===== src/rtl/cache_stats_monitor.sv =====
// cache_stats_monitor: counts hits/misses over a fixed access run and computes the hit rate in percent
module cache_stats_monitor #(
  parameter int TOTAL_ACCESSES = 8192,
  parameter int CNT_W = 14
) (
  input  logic             clk,
  input  logic             rst_n,
  input  logic             access_valid,
  input  logic             hit,
  input  logic             clear,
  output logic [CNT_W-1:0] access_count,
  output logic [CNT_W-1:0] hit_count,
  output logic [CNT_W-1:0] miss_count,
  output logic             busy,
  output logic             done,
  output logic             rate_valid,
  output logic [6:0]       hit_rate_pct
);
  localparam int DIV_W = CNT_W + 7;
  localparam int IT_W = $clog2(DIV_W + 1);
  localparam logic [CNT_W+1:0] DIVISOR = (CNT_W+2)'(TOTAL_ACCESSES);
  typedef enum logic [1:0] {COUNT, DIVIDE, DONE} state_t;
  state_t state, state_nx;
  logic [DIV_W-1:0] dividend;
  logic [CNT_W:0] rem;
  logic [CNT_W+1:0] rem_sh;
  logic [IT_W-1:0] iter;
  logic [CNT_W-1:0] hit_nx;
  logic last_acc, last_iter, rem_ge;
  assign last_acc = access_valid && access_count == CNT_W'(TOTAL_ACCESSES - 1);
  assign last_iter = iter == IT_W'(DIV_W - 1);
  assign hit_nx = hit_count + CNT_W'(hit);
  assign rem_sh = {rem, dividend[DIV_W-1]};
  assign rem_ge = rem_sh >= DIVISOR;
  // state register
  always_ff @(posedge clk)
    if (!rst_n) state <= COUNT;
    else state <= state_nx;
  // next state: clear restarts the run from any state
  always_comb
    state_nx = clear ? COUNT :
               state == COUNT ? (last_acc ? DIVIDE : COUNT) :
               state == DIVIDE ? (last_iter ? DONE : DIVIDE) : DONE;
  // status outputs decoded from state
  always_comb begin
    busy = state == DIVIDE;
    done = state == DONE;
    rate_valid = state == DONE;
  end
  // access counters; frozen outside COUNT
  always_ff @(posedge clk)
    if (!rst_n || clear) begin
      access_count <= '0;
      hit_count <= '0;
      miss_count <= '0;
    end else if (state == COUNT && access_valid) begin
      access_count <= access_count + 1'b1;
      hit_count <= hit_nx;
      miss_count <= miss_count + CNT_W'(!hit);
    end
  // restoring divider; quotient bits shift into the dividend LSB as it empties
  always_ff @(posedge clk)
    if (!rst_n || clear) begin
      dividend <= '0;
      rem <= '0;
      iter <= '0;
      hit_rate_pct <= '0;
    end else if (state == COUNT && last_acc) begin
      dividend <= DIV_W'(hit_nx) * DIV_W'(100);
      rem <= '0;
      iter <= '0;
    end else if (state == DIVIDE) begin
      dividend <= {dividend[DIV_W-2:0], rem_ge};
      rem <= rem_ge ? (CNT_W+1)'(rem_sh - DIVISOR) : rem_sh[CNT_W:0];
      iter <= iter + 1'b1;
      if (last_iter) hit_rate_pct <= {dividend[5:0], rem_ge};
    end
endmodule


===== config.mk =====
export PLATFORM = asap7
export DESIGN_NAME = cache_stats_monitor
export DESIGN_NICKNAME = d
export VERILOG_FILES = /design/src/rtl/cache_stats_monitor.sv
export SDC_FILE = /design/constraint.sdc
export NUM_CORES = 1
export LEC_CHECK = 0
export ABC_AREA = 1
export BUFFER_PORTS_ARGS = -buffer_cell BUFx2_ASAP7_75t_R
export CELL_PAD_IN_SITES_DETAIL_PLACEMENT = 1
export CELL_PAD_IN_SITES_GLOBAL_PLACEMENT = 1
export CORE_AREA = 2 2 17.6 17.8
export CORNER = TC
export DETAILED_ROUTE_END_ITERATION = 6
export DIE_AREA = 0 0 19.6 19.8
export GPL_TIMING_DRIVEN = 0
export PLACE_DENSITY_LB_ADDON = 0.1
export SLEW_MARGIN = 40
export SYNTH_ARGS = -nofsm -noshare
export SYNTH_HDL_FRONTEND = slang
export SYNTH_SLANG_ARGS = --single-unit

===== constraint.sdc =====
# times in ps, capacitances in fF
create_clock -name clk -period 1520 [get_ports clk]
set_input_delay 152 -clock clk [delete_from_list [all_inputs] [get_ports clk]]
set_output_delay 152 -clock clk [all_outputs]
set_load 0.5 [all_outputs]

==> impl_metrics.prom, run 1 <==
# TYPE chip_impl_metric gauge
chip_impl_info{name="run_status",value="finished, final reports clean"} 1
chip_impl_metric{name="grt_remaining_overflow",unit=""} 0
chip_impl_metric{name="cts.hold.buffers_added",unit=""} 0
chip_impl_metric{name="first_global_vias",unit=""} 5909
chip_impl_metric{name="die_h",unit="um"} 19.8
chip_impl_metric{name="die-area",unit="um2"} 388
chip_impl_metric{name="r2r_cells",unit=""} 22
chip_impl_metric{name="clock-skew-final",unit="ps"} 5.40
chip_impl_metric{name="synth_area",unit="um2"} 88.0
chip_impl_metric{name="diodes",unit=""} 0
chip_impl_metric{name="grt_max_degree",unit=""} 18
chip_impl_metric{name="worst_ep_required_time",unit="ps"} 1572
chip_impl_info{name="ctsRootBufferMaster",value="BUFx4_ASAP7_75t_R"} 1
chip_impl_metric{name="timing.final.crit_share",unit=""} 0.432
chip_impl_metric{name="p_total",unit="uW"} 146
chip_impl_metric{name="floorplan.initialDensity",unit=""} 0.369
chip_impl_metric{name="cts.clk_slew.worst_paths",unit="ps"} 33
chip_impl_metric{name="fin_tns_setup",unit="ps"} 0
chip_impl_info{name="reg2reg_to",value="dividend[19]"} 1
chip_impl_metric{name="postCtsResizedCells",unit=""} 0
chip_impl_info{name="holdPathEnd",value="hit_rate_pct[0]"} 1
chip_impl_metric{name="clock_tree.htree_level_count",unit=""} 3
chip_impl_info{name="type_of_destination_of_the_critical_path",value="flip-flop"} 1
chip_impl_metric{name="worst_skew_pair.late_latency",unit="ps"} 68
chip_impl_metric{name="first_pass_grt_wire_length",unit="um"} 3000
chip_impl_metric{name="synth-warning-count",unit=""} 1
chip_impl_metric{name="dr.first_iter.drc_count",unit=""} 76
chip_impl_info{name="rsz0062_at_grt",value="false"} 1
chip_impl_metric{name="max_slew_margin",unit=""} 0.658
chip_impl_metric{name="power.share.switching",unit=""} 0.277
chip_impl_info{name="cp-start-kind",value="primary input"} 1
chip_impl_metric{name="final_core_utilization",unit=""} 0.412
chip_impl_metric{name="gp_congestion",unit=""} 0.527
chip_impl_info{name="origin_of_the_worst_min_delay_path",value="hit_rate_pct[0]"} 1
chip_impl_metric{name="nNetsFinal",unit=""} 806
chip_impl_metric{name="p_leak",unit="nW"} 94.5
chip_impl_metric{name="power_density",unit="mW/mm2"} 1490
chip_impl_metric{name="postLayoutCellArea",unit="um2"} 98.3
chip_impl_metric{name="post_route_cells_drive_above_1_share",unit=""} 0.352
chip_impl_metric{name="detail_route.drc_violations",unit=""} 0
chip_impl_metric{name="max_stage_delay",unit="ps"} 73
chip_impl_metric{name="overall_track_demand_over_capacity_in_global_routing",unit=""} 0.0591
chip_impl_info{name="r2r-start",value="hit_count[0]"} 1
chip_impl_metric{name="whs_path_depth",unit=""} 1
chip_impl_metric{name="fmax",unit="GHz"} 1.52
chip_impl_metric{name="critical_path_arrival",unit="ps"} 709
chip_impl_metric{name="num_vias",unit=""} 5920
chip_impl_metric{name="synth.distinct_cells",unit=""} 41
chip_impl_metric{name="placeable_area",unit="um2"} 239
chip_impl_metric{name="placedInstanceArea",unit="um2"} 95.4
chip_impl_metric{name="seq_power_share",unit=""} 0.492
chip_impl_info{name="clock_tree_from_tritoncts",value="built"} 1
chip_impl_metric{name="finalHoldViolations",unit=""} 0
chip_impl_metric{name="avg_vias_per_cell",unit=""} 6.51
chip_impl_metric{name="max_slew.worst_pin.slew",unit="ps"} 109
chip_impl_metric{name="cts_post_setup_buffers_inserted",unit=""} 0
chip_impl_info{name="ys.flop_type",value="DFFHQNx1_ASAP7_75t_R"} 1
chip_impl_metric{name="wire_per_inst",unit="um"} 2.05
chip_impl_metric{name="async_flop_share",unit=""} 0
chip_impl_metric{name="worstPathMaxFanout",unit=""} 4
chip_impl_info{name="critPathKind",value="in2reg"} 1
chip_impl_metric{name="clock_power_share",unit=""} 0.389
chip_impl_metric{name="synthCells",unit=""} 724
chip_impl_metric{name="cts_buffers",unit=""} 9
chip_impl_metric{name="regToRegSetupSlack",unit="ps"} 867
chip_impl_metric{name="synth.yosys.seq_area_share",unit=""} 0.305
chip_impl_metric{name="clock_tree.buffer_depth",unit=""} 2
chip_impl_metric{name="tritoncts_num_sinks",unit=""} 92
chip_impl_metric{name="route.antenna.remaining_nets",unit=""} 0
chip_impl_info{name="hold_path_class",value="reg2reg"} 1
chip_impl_metric{name="wl",unit="um"} 1860
chip_impl_metric{name="detailedRoute.firstPassIterationCount",unit=""} 3
chip_impl_metric{name="postSynthRegisterBits",unit=""} 92
chip_impl_metric{name="power.internal",unit="uW"} 106
chip_impl_metric{name="peakVddDrop",unit="mV"} 0.562
chip_impl_metric{name="comb_power_share",unit=""} 0.119
chip_impl_metric{name="design.portCount",unit=""} 57
chip_impl_metric{name="die_w",unit="um"} 19.6
chip_impl_info{name="path_cells",value="BUFx2 -> INVx2 -> NOR3x1 -> XOR2x2 -> XNOR2x2 -> AO21x1 -> NAND2x1 -> FAx1 -> FAx1 -> INVx1 -> OA21x2 -> OAI22x1 -> OR3x1 -> NAND2x1 -> INVx1 -> AOI21x1 -> OAI21x1 -> NOR2x1 -> OAI21x1 -> AOI21x1 -> NAND2x1 -> AOI21x1"} 1
chip_impl_metric{name="final-max-slew-violation-count",unit=""} 0
chip_impl_metric{name="period_needed",unit="ps"} 657
chip_impl_info{name="kind_of_cell_with_the_highest_combined_delay_on_the_critical_path",value="compound AO/OA/AOI/OAI gates"} 1
chip_impl_metric{name="final_setup_violation_count",unit=""} 0
chip_impl_info{name="worst_path_max_delay_cell",value="FAx1_ASAP7_75t_R"} 1
chip_impl_metric{name="row_count",unit=""} 57
chip_impl_metric{name="drv_cap",unit=""} 0
chip_impl_metric{name="power.net_switching",unit="uW"} 40.5
chip_impl_metric{name="cp.buffers_inverters",unit=""} 4
chip_impl_metric{name="hpwl",unit="um"} 1500
chip_impl_metric{name="post_synth.cell_area_avg",unit="um2"} 0.122
chip_impl_metric{name="io_buffer_count",unit=""} 56
chip_impl_metric{name="synth.net_count",unit=""} 739
chip_impl_metric{name="flow.area_growth_from_synthesis",unit="%"} 11.6
## layer usage
| layer | global-route usage | up-vias | routed length (um) |
|---|---|---|---|
| M3 | 0.120 | 137 | 883 |
| M4 | 0.0165 | 38 | 89 |
| M5 | 0.0124 | 0 | 46 |
| M7 | 0 | - | 0 |
| M6 | 0 | 0 | 0 |
| M1 | - | 2426 | - |
| M2 | 0.137 | 3319 | 843 |
## placed cells by master (no fill, tap or decap), types with 3 or more instances in the layout
| master | Yosys | final |
|---|---|---|
| AND2x2_ASAP7_75t_R | 25 | 25 |
| AND3x1_ASAP7_75t_R | 30 | 30 |
| AND3x2_ASAP7_75t_R | 3 | 3 |
| AO21x1_ASAP7_75t_R | 20 | 20 |
| AO32x1_ASAP7_75t_R | 5 | 5 |
| AOI21x1_ASAP7_75t_R | 34 | 34 |
| AOI22x1_ASAP7_75t_R | 11 | 11 |
| BUFx2_ASAP7_75t_R | 19 | 75 |
| BUFx3_ASAP7_75t_R | 3 | 3 |
| BUFx4_ASAP7_75t_R | 0 | 9 |
| BUFx6f_ASAP7_75t_R | 5 | 5 |
| DFFHQNx1_ASAP7_75t_R | 92 | 92 |
| FAx1_ASAP7_75t_R | 10 | 10 |
| INVx1_ASAP7_75t_R | 122 | 122 |
| INVx2_ASAP7_75t_R | 13 | 13 |
| NAND2x1_ASAP7_75t_R | 79 | 79 |
| NAND2x2_ASAP7_75t_R | 8 | 8 |
| NAND3x1_ASAP7_75t_R | 8 | 8 |
| NAND3x2_ASAP7_75t_R | 3 | 3 |
| NOR2x1_ASAP7_75t_R | 43 | 43 |
| NOR2x2_ASAP7_75t_R | 11 | 11 |
| NOR3x1_ASAP7_75t_R | 7 | 7 |
| OA211x2_ASAP7_75t_R | 21 | 21 |
| OA21x2_ASAP7_75t_R | 51 | 51 |
| OAI21x1_ASAP7_75t_R | 27 | 27 |
| OAI22x1_ASAP7_75t_R | 3 | 3 |
| OR3x1_ASAP7_75t_R | 17 | 17 |
| XNOR2x2_ASAP7_75t_R | 4 | 4 |
| XOR2x2_ASAP7_75t_R | 32 | 32 |
## worst max-delay path by stage
| stage | to | slack [ps] | depth (start not counted) | from |
|---|---|---|---|---|
| floorplan | dividend[17] | 862 | 20 | hit |
| detailed placement | dividend[19] | 787 | 22 | hit |
| global placement | dividend[19] | 792 | 22 | hit |
| global route | dividend[19] | 837 | 22 | hit_count[0] |
| CTS | dividend[19] | 862 | 22 | hit |
| finish | dividend[19] | 863 | 22 | hit |
## metrics by stage
| stage | instances | hold WS, ps | setup slack [ps] |
|---|---|---|---|
| after floorplan | 724 | 51.4 | 862 |
| after global placement | 894 | 52.9 | 792 |
| after detailed placement | 894 | 53.5 | 787 |
| after CTS | 910 | 52.6 | 862 |
| after global routing | 910 | 54.1 | 837 |
| final | 910 | 51.7 | 863 |
## cell type report
| class | count | area, um2 |
|---|---|---|
| Multi-Input combinational cell | 466 | 52.3 |
| Inverter | 138 | 6.39 |
| Timing Repair Buffer | 56 | 4.08 |
| Sequential cell | 92 | 26.8 |
| Clock buffer | 12 | 1.91 |
| Clock inverter | 4 | 0.933 |
| Tap cell | 114 | 3.32 |
| Buffer | 28 | 2.49 |
| Fill cell | 1505 | 140 |
## power groups by stage
stage	Sequential, mW	Combinational (mW)	Clock, mW
2_1_floorplan	0.0752	0.0149	0
3_3_place_gp	0.0752	0.0175	0
3_5_place_dp	0.0752	0.0177	0
6_report	0.0720	0.0174	0.0570
5_1_grt	0.0720	0.0185	0.0599
4_1_cts	0.0720	0.0177	0.0577
## synthesized netlist by cell type, types with 13 or more instances
master                  n  area share
INVx1_ASAP7_75t_R     122       0.061
DFFHQNx1_ASAP7_75t_R   92        0.30
NAND2x1_ASAP7_75t_R    79       0.079
OA21x2_ASAP7_75t_R     51       0.059
NOR2x1_ASAP7_75t_R     43       0.043
AOI21x1_ASAP7_75t_R    34       0.045
XOR2x2_ASAP7_75t_R     32       0.058
AND3x1_ASAP7_75t_R     30       0.030
OAI21x1_ASAP7_75t_R    27       0.036
AND2x2_ASAP7_75t_R     25       0.025
OA211x2_ASAP7_75t_R    21       0.028
AO21x1_ASAP7_75t_R     20       0.020
BUFx2_ASAP7_75t_R      19       0.016
OR3x1_ASAP7_75t_R      17       0.017
INVx2_ASAP7_75t_R      13      0.0086
## registers in the layout (all words and copies together) (netlist names)
| name | count |
|---|---|
| state | 2 |
| dividend | 21 |
| hit_count | 14 |
| miss_count | 14 |
| iter | 5 |
| hit_rate_pct | 7 |
| access_count | 14 |
| rem | 15 |
## cell families after synthesis
kind of cell / after synthesis / synth area share
AO/OA/AOI/OAI: 176 / 0.223
XOR/XNOR: 37 / 0.0676
adder cells (fa/ha/maj): 10 / 0.0232
buffers and inverters: 166 / 0.101
flip-flops: 92 / 0.305
AND/OR/NAND/NOR: 243 / 0.280
Power figures use the tool's default switching activity.
==> run 2: changes to the inputs <==
- ABC_AREA: 1 -> 0
- CORE_AREA: 2 2 17.6 17.8 -> 2 2 17.1 17.3
- DIE_AREA: 0 0 19.6 19.8 -> 0 0 19.1 19.3
- clock period: 1520 -> 685 ps (I/O delays scaled with it)
==> impl_metrics.prom, run 2 <==
# TYPE chip_impl_metric gauge
chip_impl_info{name="run_status",value="finished, final reports clean"} 1
chip_impl_metric{name="detailedRoute.firstPassIterationCount",unit=""} 6
chip_impl_metric{name="period_needed",unit="ps"} 664
chip_impl_metric{name="final-max-slew-violation-count",unit=""} 0
chip_impl_metric{name="worst_ep_required_time",unit="ps"} 752
chip_impl_metric{name="post_synth.cell_area_avg",unit="um2"} 0.126
chip_impl_info{name="max_flop_register",value="dividend"} 1
chip_impl_metric{name="synth-warning-count",unit=""} 1
chip_impl_metric{name="die_h",unit="um"} 19.3
chip_impl_metric{name="dr.first_iter.drc_count",unit=""} 74
chip_impl_info{name="cp-start-kind",value="flip-flop"} 1
chip_impl_metric{name="largest_register_ffs",unit=""} 21
chip_impl_metric{name="io_buffer_count",unit=""} 56
chip_impl_metric{name="finish.cell_count_without_fillers",unit=""} 859
chip_impl_metric{name="nNetsFinal",unit=""} 757
chip_impl_info{name="post_synth_main_area_contributors",value="DFFHQNx1_ASAP7_75t_R (32%), XNOR2x2_ASAP7_75t_R (6.8%), NAND2x1_ASAP7_75t_R (6.6%)"} 1
chip_impl_metric{name="clock_tree.htree_level_count",unit=""} 3
chip_impl_info{name="kind_of_cell_with_the_highest_combined_delay_on_the_critical_path",value="simple AND/OR/NAND/NOR gates"} 1
chip_impl_metric{name="num_vias",unit=""} 5801
chip_impl_info{name="origin_of_the_worst_min_delay_path",value="rst_n"} 1
chip_impl_metric{name="floorplan.initialDensity",unit=""} 0.364
chip_impl_metric{name="fillcell_total",unit=""} 1439
chip_impl_metric{name="design.portCount",unit=""} 57
chip_impl_metric{name="p_leak",unit="nW"} 97.7
chip_impl_metric{name="finalHoldViolations",unit=""} 0
chip_impl_metric{name="wl",unit="um"} 1850
chip_impl_metric{name="diodes",unit=""} 0
chip_impl_info{name="holdPathEnd",value="hit_count[13]"} 1
chip_impl_metric{name="cts.clk_slew.worst_paths",unit="ps"} 32
chip_impl_metric{name="fmax",unit="GHz"} 1.50
chip_impl_metric{name="synth.distinct_cells",unit=""} 44
chip_impl_metric{name="tritoncts_num_sinks",unit=""} 92
chip_impl_info{name="critPathKind",value="reg2reg"} 1
chip_impl_metric{name="cts.hold.buffers_added",unit=""} 0
chip_impl_metric{name="numPlacedInstances",unit=""} 824
chip_impl_metric{name="finalHoldWorstSlack",unit="ps"} 35.5
chip_impl_metric{name="fin_tns_setup",unit="ps"} 0
chip_impl_metric{name="clock_tree.buffer_depth",unit=""} 2
chip_impl_metric{name="avg_vias_per_cell",unit=""} 6.75
chip_impl_metric{name="worst_skew_pair.late_latency",unit="ps"} 68
chip_impl_metric{name="synth_area",unit="um2"} 82.6
chip_impl_metric{name="r2r_cells",unit=""} 18
chip_impl_metric{name="row_count",unit=""} 56
chip_impl_metric{name="max_slew_margin",unit=""} 0.606
chip_impl_metric{name="grt_remaining_overflow",unit=""} 0
chip_impl_metric{name="cts_buffers",unit=""} 9
chip_impl_info{name="synthMostInstantiatedCell",value="DFFHQNx1_ASAP7_75t_R"} 1
chip_impl_metric{name="detail_route.drc_violations",unit=""} 0
chip_impl_info{name="biggestRegsByFlops",value="dividend: 21 flops, rem: 15 flops"} 1
chip_impl_metric{name="die_w",unit="um"} 19.1
chip_impl_metric{name="hpwl",unit="um"} 1440
chip_impl_info{name="reg2reg_to",value="dividend[19]"} 1
chip_impl_info{name="mostFrequentLayoutCell",value="DFFHQNx1_ASAP7_75t_R"} 1
chip_impl_info{name="clock_tree_from_tritoncts",value="built"} 1
chip_impl_metric{name="first_pass_grt_wire_length",unit="um"} 2920
chip_impl_metric{name="regToRegSetupSlack",unit="ps"} 21
chip_impl_metric{name="clock-skew-final",unit="ps"} 4.72
chip_impl_metric{name="max_slew.worst_pin.slew",unit="ps"} 126
chip_impl_info{name="r2r-start",value="hit_count[4]"} 1
chip_impl_info{name="most-common-layout-cells",value="DFFHQNx1_ASAP7_75t_R (91), BUFx2_ASAP7_75t_R (83), INVx1_ASAP7_75t_R (80)"} 1
chip_impl_info{name="type_of_destination_of_the_critical_path",value="flip-flop"} 1
chip_impl_info{name="synth.largest_area_cell",value="DFFHQNx1_ASAP7_75t_R"} 1
chip_impl_metric{name="drv_cap",unit=""} 0
chip_impl_metric{name="first_global_vias",unit=""} 5712
chip_impl_metric{name="whs_path_depth",unit=""} 3
chip_impl_metric{name="route.antenna.remaining_nets",unit=""} 0
chip_impl_metric{name="timing.final.crit_share",unit=""} 0.970
chip_impl_metric{name="cp.buffers_inverters",unit=""} 2
chip_impl_info{name="hold_path_class",value="in2reg"} 1
chip_impl_metric{name="post_route_cells_drive_above_1_share",unit=""} 0.419
chip_impl_metric{name="critical_path_arrival",unit="ps"} 732
chip_impl_metric{name="worstPathMaxFanout",unit=""} 10
chip_impl_metric{name="synthCells",unit=""} 656
chip_impl_metric{name="power_density",unit="mW/mm2"} 3110
chip_impl_info{name="worst_path_max_delay_cell",value="DFFHQNx1_ASAP7_75t_R"} 1
chip_impl_info{name="path_cells",value="BUFx6f -> OR3x1 -> OR4x1 -> BUFx6f -> OR3x1 -> NAND2x1 -> NAND2x1 -> FAx1 -> AO22x1 -> AO221x1 -> AND2x2 -> OR4x1 -> AND4x2 -> AO222x2 -> OA211x2 -> MAJx2 -> AO21x1 -> AO221x1"} 1
chip_impl_metric{name="placeable_area",unit="um2"} 227
chip_impl_metric{name="postSynthRegisterBits",unit=""} 92
chip_impl_metric{name="wire_per_inst",unit="um"} 2.16
chip_impl_metric{name="final_setup_violation_count",unit=""} 0
chip_impl_metric{name="peakVddDrop",unit="mV"} 1.55
chip_impl_metric{name="die-area",unit="um2"} 369
chip_impl_metric{name="overall_track_demand_over_capacity_in_global_routing",unit=""} 0.0607
chip_impl_info{name="ctsRootBufferMaster",value="BUFx4_ASAP7_75t_R"} 1
chip_impl_metric{name="synth.net_count",unit=""} 671
chip_impl_info{name="synth_common_cells",value="DFFHQNx1_ASAP7_75t_R (92), INVx1_ASAP7_75t_R (82), NAND2x1_ASAP7_75t_R (62)"} 1
chip_impl_metric{name="max_stage_delay",unit="ps"} 57
chip_impl_metric{name="gp_congestion",unit=""} 0.560
chip_impl_metric{name="flow.area_growth_from_synthesis",unit="%"} 14.5
chip_impl_metric{name="synth.yosys.seq_area_share",unit=""} 0.325
chip_impl_metric{name="async_flop_share",unit=""} 0
chip_impl_metric{name="synth.top_cell.area_share",unit=""} 0.325
chip_impl_info{name="ys.flop_type",value="DFFHQNx1_ASAP7_75t_R"} 1
chip_impl_metric{name="grt_max_degree",unit=""} 18
run 2: cell count changes in the layout (fill, tap and decap cells not counted), sizes merged, moves of 16 or more:
cell,before,now
AOI21,34,2
BUF,96,124
INV,140,85
NAND2,87,63
NOR2,54,25
OA21,51,26
OAI21,27,11
OR2,1,20
OR3,17,52
XNOR2,5,35
XOR2,32,10
run 2: worst max-delay path by stage:
stage	startpoint	to	slack, ps	depth (start not counted)
after floorplan	hit_count[4]	dividend[19]	5	18
final	hit_count[4]	dividend[19]	21	18
after global routing	hit_count[0]	dividend[18]	-0.7	19
after global placement	hit	dividend[19]	-51	18
after CTS	hit_count[1]	dividend[18]	2	19
after detailed placement	hit	dividend[19]	-57	18
run 2: timing repair:
item	4_1_cts	5_1_grt
setup endpoints to repair	5	5
pin swaps	7	8
setup buffers	9	10
resized for setup	2	9
run 2: routing by layer:
layer / vias to the layer above / track usage / wire (um)
M7: - / 0 / 0
M6: 0 / 0 / 0
M5: 0 / 0.0106 / 43
M4: 44 / 0.0222 / 113
M3: 164 / 0.124 / 898
M2: 3232 / 0.137 / 798
M1: 2361 / - / -
run 2: layout make-up:
class	instances	area, um2	share of cell area
Buffer	38	3.19	0.0338
Clock inverter	5	0.962	0.0102
Timing Repair Buffer	75	5.74	0.0608
Sequential cell	92	26.8	0.284
Multi-Input combinational cell	444	49.3	0.522
Tap cell	112	3.27	0.0346
Inverter	82	3.63	0.0384
Clock buffer	11	1.56	0.0165
run 2: stage by stage:
stage | instance area (um2) | worst slack [ps] | total power [mW] | util
6_report | 94.5 | 20.5 | 0.294 | 0.416
5_1_grt | 94.5 | -0.659 | 0.302 | 0.416
4_1_cts | 93.3 | 1.50 | 0.295 | 0.411
3_5_place_dp | 89.9 | -57.2 | 0.187 | 0.396
3_3_place_gp | 89.9 | -50.5 | 0.187 | 0.396
2_1_floorplan | 82.6 | 4.69 | 0.183 | -
run 2: power by group:
group / internal (mW) / switching, mW / leakage, nW
Sequential: 0.158 / 0.000649 / 20.2
Combinational: 0.00947 / 0.0120 / 74.7
Clock: 0.0495 / 0.0636 / 2.79
run 2: cell families (layout without fill, tap and decap cells):
| family | count (synthesis) | after routing | synth area share |
|---|---|---|---|
| buffers and inverters | 120 | 211 | 0.0809 |
| AND/OR/NAND/NOR | 247 | 247 | 0.272 |
| adder cells (fa/ha/maj) | 18 | 18 | 0.0374 |
| flip-flops | 92 | 92 | 0.325 |
| AO/OA/AOI/OAI | 134 | 134 | 0.197 |
| XOR/XNOR | 45 | 45 | 0.0874 |
run 2: worst register-to-register path: cells and delay by family, from the launching register on:
| kind | cells | stage delay [ps] |
|---|---|---|
| simple gates | 8 | 272 |
| fa+ha+maj | 2 | 88 |
| compound gates | 6 | 198 |
| buf+inv | 2 | 50 |
| flops | 1 | 57 |
==> run 3: changes to the inputs <==
- CORE_AREA: 2 2 17.1 17.3 -> 1 1 16.1 16.3
- DIE_AREA: 0 0 19.1 19.3 -> 0 0 17.1 17.3
==> impl_metrics.prom, run 3 (synthesis results as in run 2) <==
# TYPE chip_impl_metric gauge
chip_impl_metric{name="dr.first_iter.drc_count",unit=""} 129
chip_impl_metric{name="num_vias",unit=""} 5837
chip_impl_info{name="biggestRegsByFlops",value="dividend: 21 flops, rem: 15 flops"} 1
chip_impl_metric{name="worstPathMaxFanout",unit=""} 8
chip_impl_metric{name="max_slew_margin",unit=""} 0.605
chip_impl_metric{name="wire_per_inst",unit="um"} 2.09
chip_impl_metric{name="design.portCount",unit=""} 57
chip_impl_metric{name="gp_congestion",unit=""} 0.545
chip_impl_metric{name="nNetsFinal",unit=""} 753
chip_impl_metric{name="timing.final.crit_share",unit=""} 0.971
chip_impl_metric{name="peakVddDrop",unit="mV"} 0.997
chip_impl_metric{name="fmax",unit="GHz"} 1.50
chip_impl_info{name="type_of_destination_of_the_critical_path",value="flip-flop"} 1
chip_impl_metric{name="detail_route.drc_violations",unit=""} 0
chip_impl_metric{name="clock_tree.htree_level_count",unit=""} 3
chip_impl_metric{name="diodes",unit=""} 0
chip_impl_metric{name="placeable_area",unit="um2"} 228
chip_impl_info{name="worst_path_max_delay_cell",value="FAx1_ASAP7_75t_R"} 1
chip_impl_info{name="max_flop_register",value="dividend"} 1
chip_impl_metric{name="hpwl",unit="um"} 1380
chip_impl_metric{name="io_buffer_count",unit=""} 56
chip_impl_metric{name="post_route_cells_drive_above_1_share",unit=""} 0.414
chip_impl_metric{name="wl",unit="um"} 1780
chip_impl_info{name="path_cells",value="BUFx2 -> INVx2 -> AND4x1 -> BUFx3 -> XNOR2x2 -> FAx1 -> FAx1 -> INVx1 -> OA22x2 -> AO221x1 -> AND2x2 -> OR4x1 -> AND4x2 -> AO222x2 -> OA211x2 -> MAJx2 -> AO21x1 -> AO221x1"} 1
chip_impl_metric{name="row_count",unit=""} 56
chip_impl_metric{name="max_stage_delay",unit="ps"} 73
chip_impl_info{name="r2r-start",value="hit_count[5]"} 1
chip_impl_info{name="critPathKind",value="reg2reg"} 1
chip_impl_metric{name="flow.area_growth_from_synthesis",unit="%"} 13.6
chip_impl_metric{name="clock-skew-final",unit="ps"} 4.67
chip_impl_metric{name="cts.clk_slew.worst_paths",unit="ps"} 30
chip_impl_metric{name="first_global_vias",unit=""} 5677
chip_impl_metric{name="finalHoldWorstSlack",unit="ps"} 35.2
chip_impl_metric{name="period_needed",unit="ps"} 665
chip_impl_info{name="most-common-layout-cells",value="DFFHQNx1_ASAP7_75t_R (91), BUFx2_ASAP7_75t_R (84), INVx1_ASAP7_75t_R (80)"} 1
chip_impl_metric{name="power_density",unit="mW/mm2"} 3210
chip_impl_metric{name="postLayoutCellArea",unit="um2"} 93.8
chip_impl_info{name="clock_tree_from_tritoncts",value="built"} 1
chip_impl_info{name="timing.critical_path.from",value="hit_count[5]"} 1
chip_impl_info{name="hold_path_class",value="in2reg"} 1
chip_impl_metric{name="grt_max_degree",unit=""} 16
chip_impl_info{name="rsz0062_at_grt",value="false"} 1
chip_impl_metric{name="placedInstanceArea",unit="um2"} 89.9
chip_impl_metric{name="worst_skew_pair.late_latency",unit="ps"} 68
chip_impl_info{name="origin_of_the_worst_min_delay_path",value="rst_n"} 1
chip_impl_metric{name="finalHoldViolations",unit=""} 0
chip_impl_metric{name="final-max-slew-violation-count",unit=""} 0
chip_impl_metric{name="die-area",unit="um2"} 296
chip_impl_metric{name="post-place-ws",unit="ps"} -58.6
chip_impl_metric{name="avg_vias_per_cell",unit=""} 6.83
chip_impl_metric{name="p_leak",unit="nW"} 96.7
chip_impl_info{name="cp-start-kind",value="flip-flop"} 1
chip_impl_metric{name="p_total",unit="uW"} 301
chip_impl_metric{name="final_critical_path_setup_slack",unit="ps"} 19.7
chip_impl_metric{name="die_w",unit="um"} 17.1
chip_impl_info{name="ctsRootBufferMaster",value="BUFx4_ASAP7_75t_R"} 1
chip_impl_metric{name="first_pass_grt_wire_length",unit="um"} 2840
chip_impl_metric{name="drv_cap",unit=""} 0
chip_impl_metric{name="die_h",unit="um"} 17.3
chip_impl_info{name="run_status",value="finished, final reports clean"} 1
chip_impl_metric{name="overall_track_demand_over_capacity_in_global_routing",unit=""} 0.0735
chip_impl_metric{name="cts_buffers",unit=""} 9
chip_impl_metric{name="route.antenna.remaining_nets",unit=""} 0
chip_impl_metric{name="floorplan.initialDensity",unit=""} 0.362
chip_impl_metric{name="final_setup_violation_count",unit=""} 0
chip_impl_info{name="mostFrequentLayoutCell",value="DFFHQNx1_ASAP7_75t_R"} 1
chip_impl_metric{name="max_slew.worst_pin.slew",unit="ps"} 126
chip_impl_metric{name="tritoncts_num_sinks",unit=""} 92
chip_impl_metric{name="critical_path_arrival",unit="ps"} 730
chip_impl_metric{name="worst_ep_required_time",unit="ps"} 750
chip_impl_metric{name="largest_register_ffs",unit=""} 21
chip_impl_metric{name="clock_tree.buffer_depth",unit=""} 2
chip_impl_metric{name="fillcell_total",unit=""} 1425
chip_impl_metric{name="grt_remaining_overflow",unit=""} 0
chip_impl_metric{name="detailedRoute.firstPassIterationCount",unit=""} 3
-- run 3: metrics by stage --
step	setup TNS, ps	utilization	cells
global placement	-127	0.395	824
detailed placement	-163	0.395	824
finish	0	0.412	854
CTS	0	0.409	848
global route	0	0.412	854
floorplan	0	-	656
-- run 3: cell type report --
cell class              instances  area [um2]  share of cell area
plain buffers                  38        3.12              0.0333
inverters                      82        3.62              0.0385
clock inverters                 2       0.423             0.00451
well taps                     112        3.27              0.0348
repair buffers                 71        5.39              0.0575
clock buffers                  13        2.03              0.0216
flip-flops and latches         92        26.8               0.286
multi-input cells             444        49.1               0.524
-- run 3: what timing repair did --
action / in CTS / in global routing
resized for setup: 3 / 4
setup endpoints to repair: 4 / 5
pin swaps: 6 / 7
cloned: 0 / 0
setup buffers: 9 / 6
hold buffers: 0 / 0
-- run 3: worst max-delay path: cells and delay by family, from the launching register on --
kind | cells | cell delay [ps]
AOI/OAI and AO/OA | 6 | 195
xor gates and xnor gates | 1 | 46
adders and majority gates | 3 | 140
buffers and inverters | 4 | 108
DFF | 1 | 52
and+or+nand+nor | 4 | 119
-- run 3: worst paths after layout --
| kind | cells past startpoint | slack, ps | end |
|---|---|---|---|
| max | 18 | 20 | dividend[19] |
| min | 3 | 35 | hit_count[13] |
| max reg2reg | 18 | 20 | dividend[19] |
| min reg2reg | 1 | 58 | dividend[0] |
-- run 3: report_power, final --
part,internal [mW],switching [mW],total (mW)
combinational,0.00951,0.0119,0.0215
sequential,0.158,0.000654,0.159
clock,0.0601,0.0601,0.120
total,0.228,0.0727,0.301
-- run 3: metal layers --
metal  GRT usage  wire length (um)  vias to the layer above
M3         0.149               873                      181
M2         0.173               798                     3263
M4        0.0223                82                       40
M6             0                 0                        0
M1             -                 -                     2353
M7             0                 0                        -
M5        0.0117                28                        0
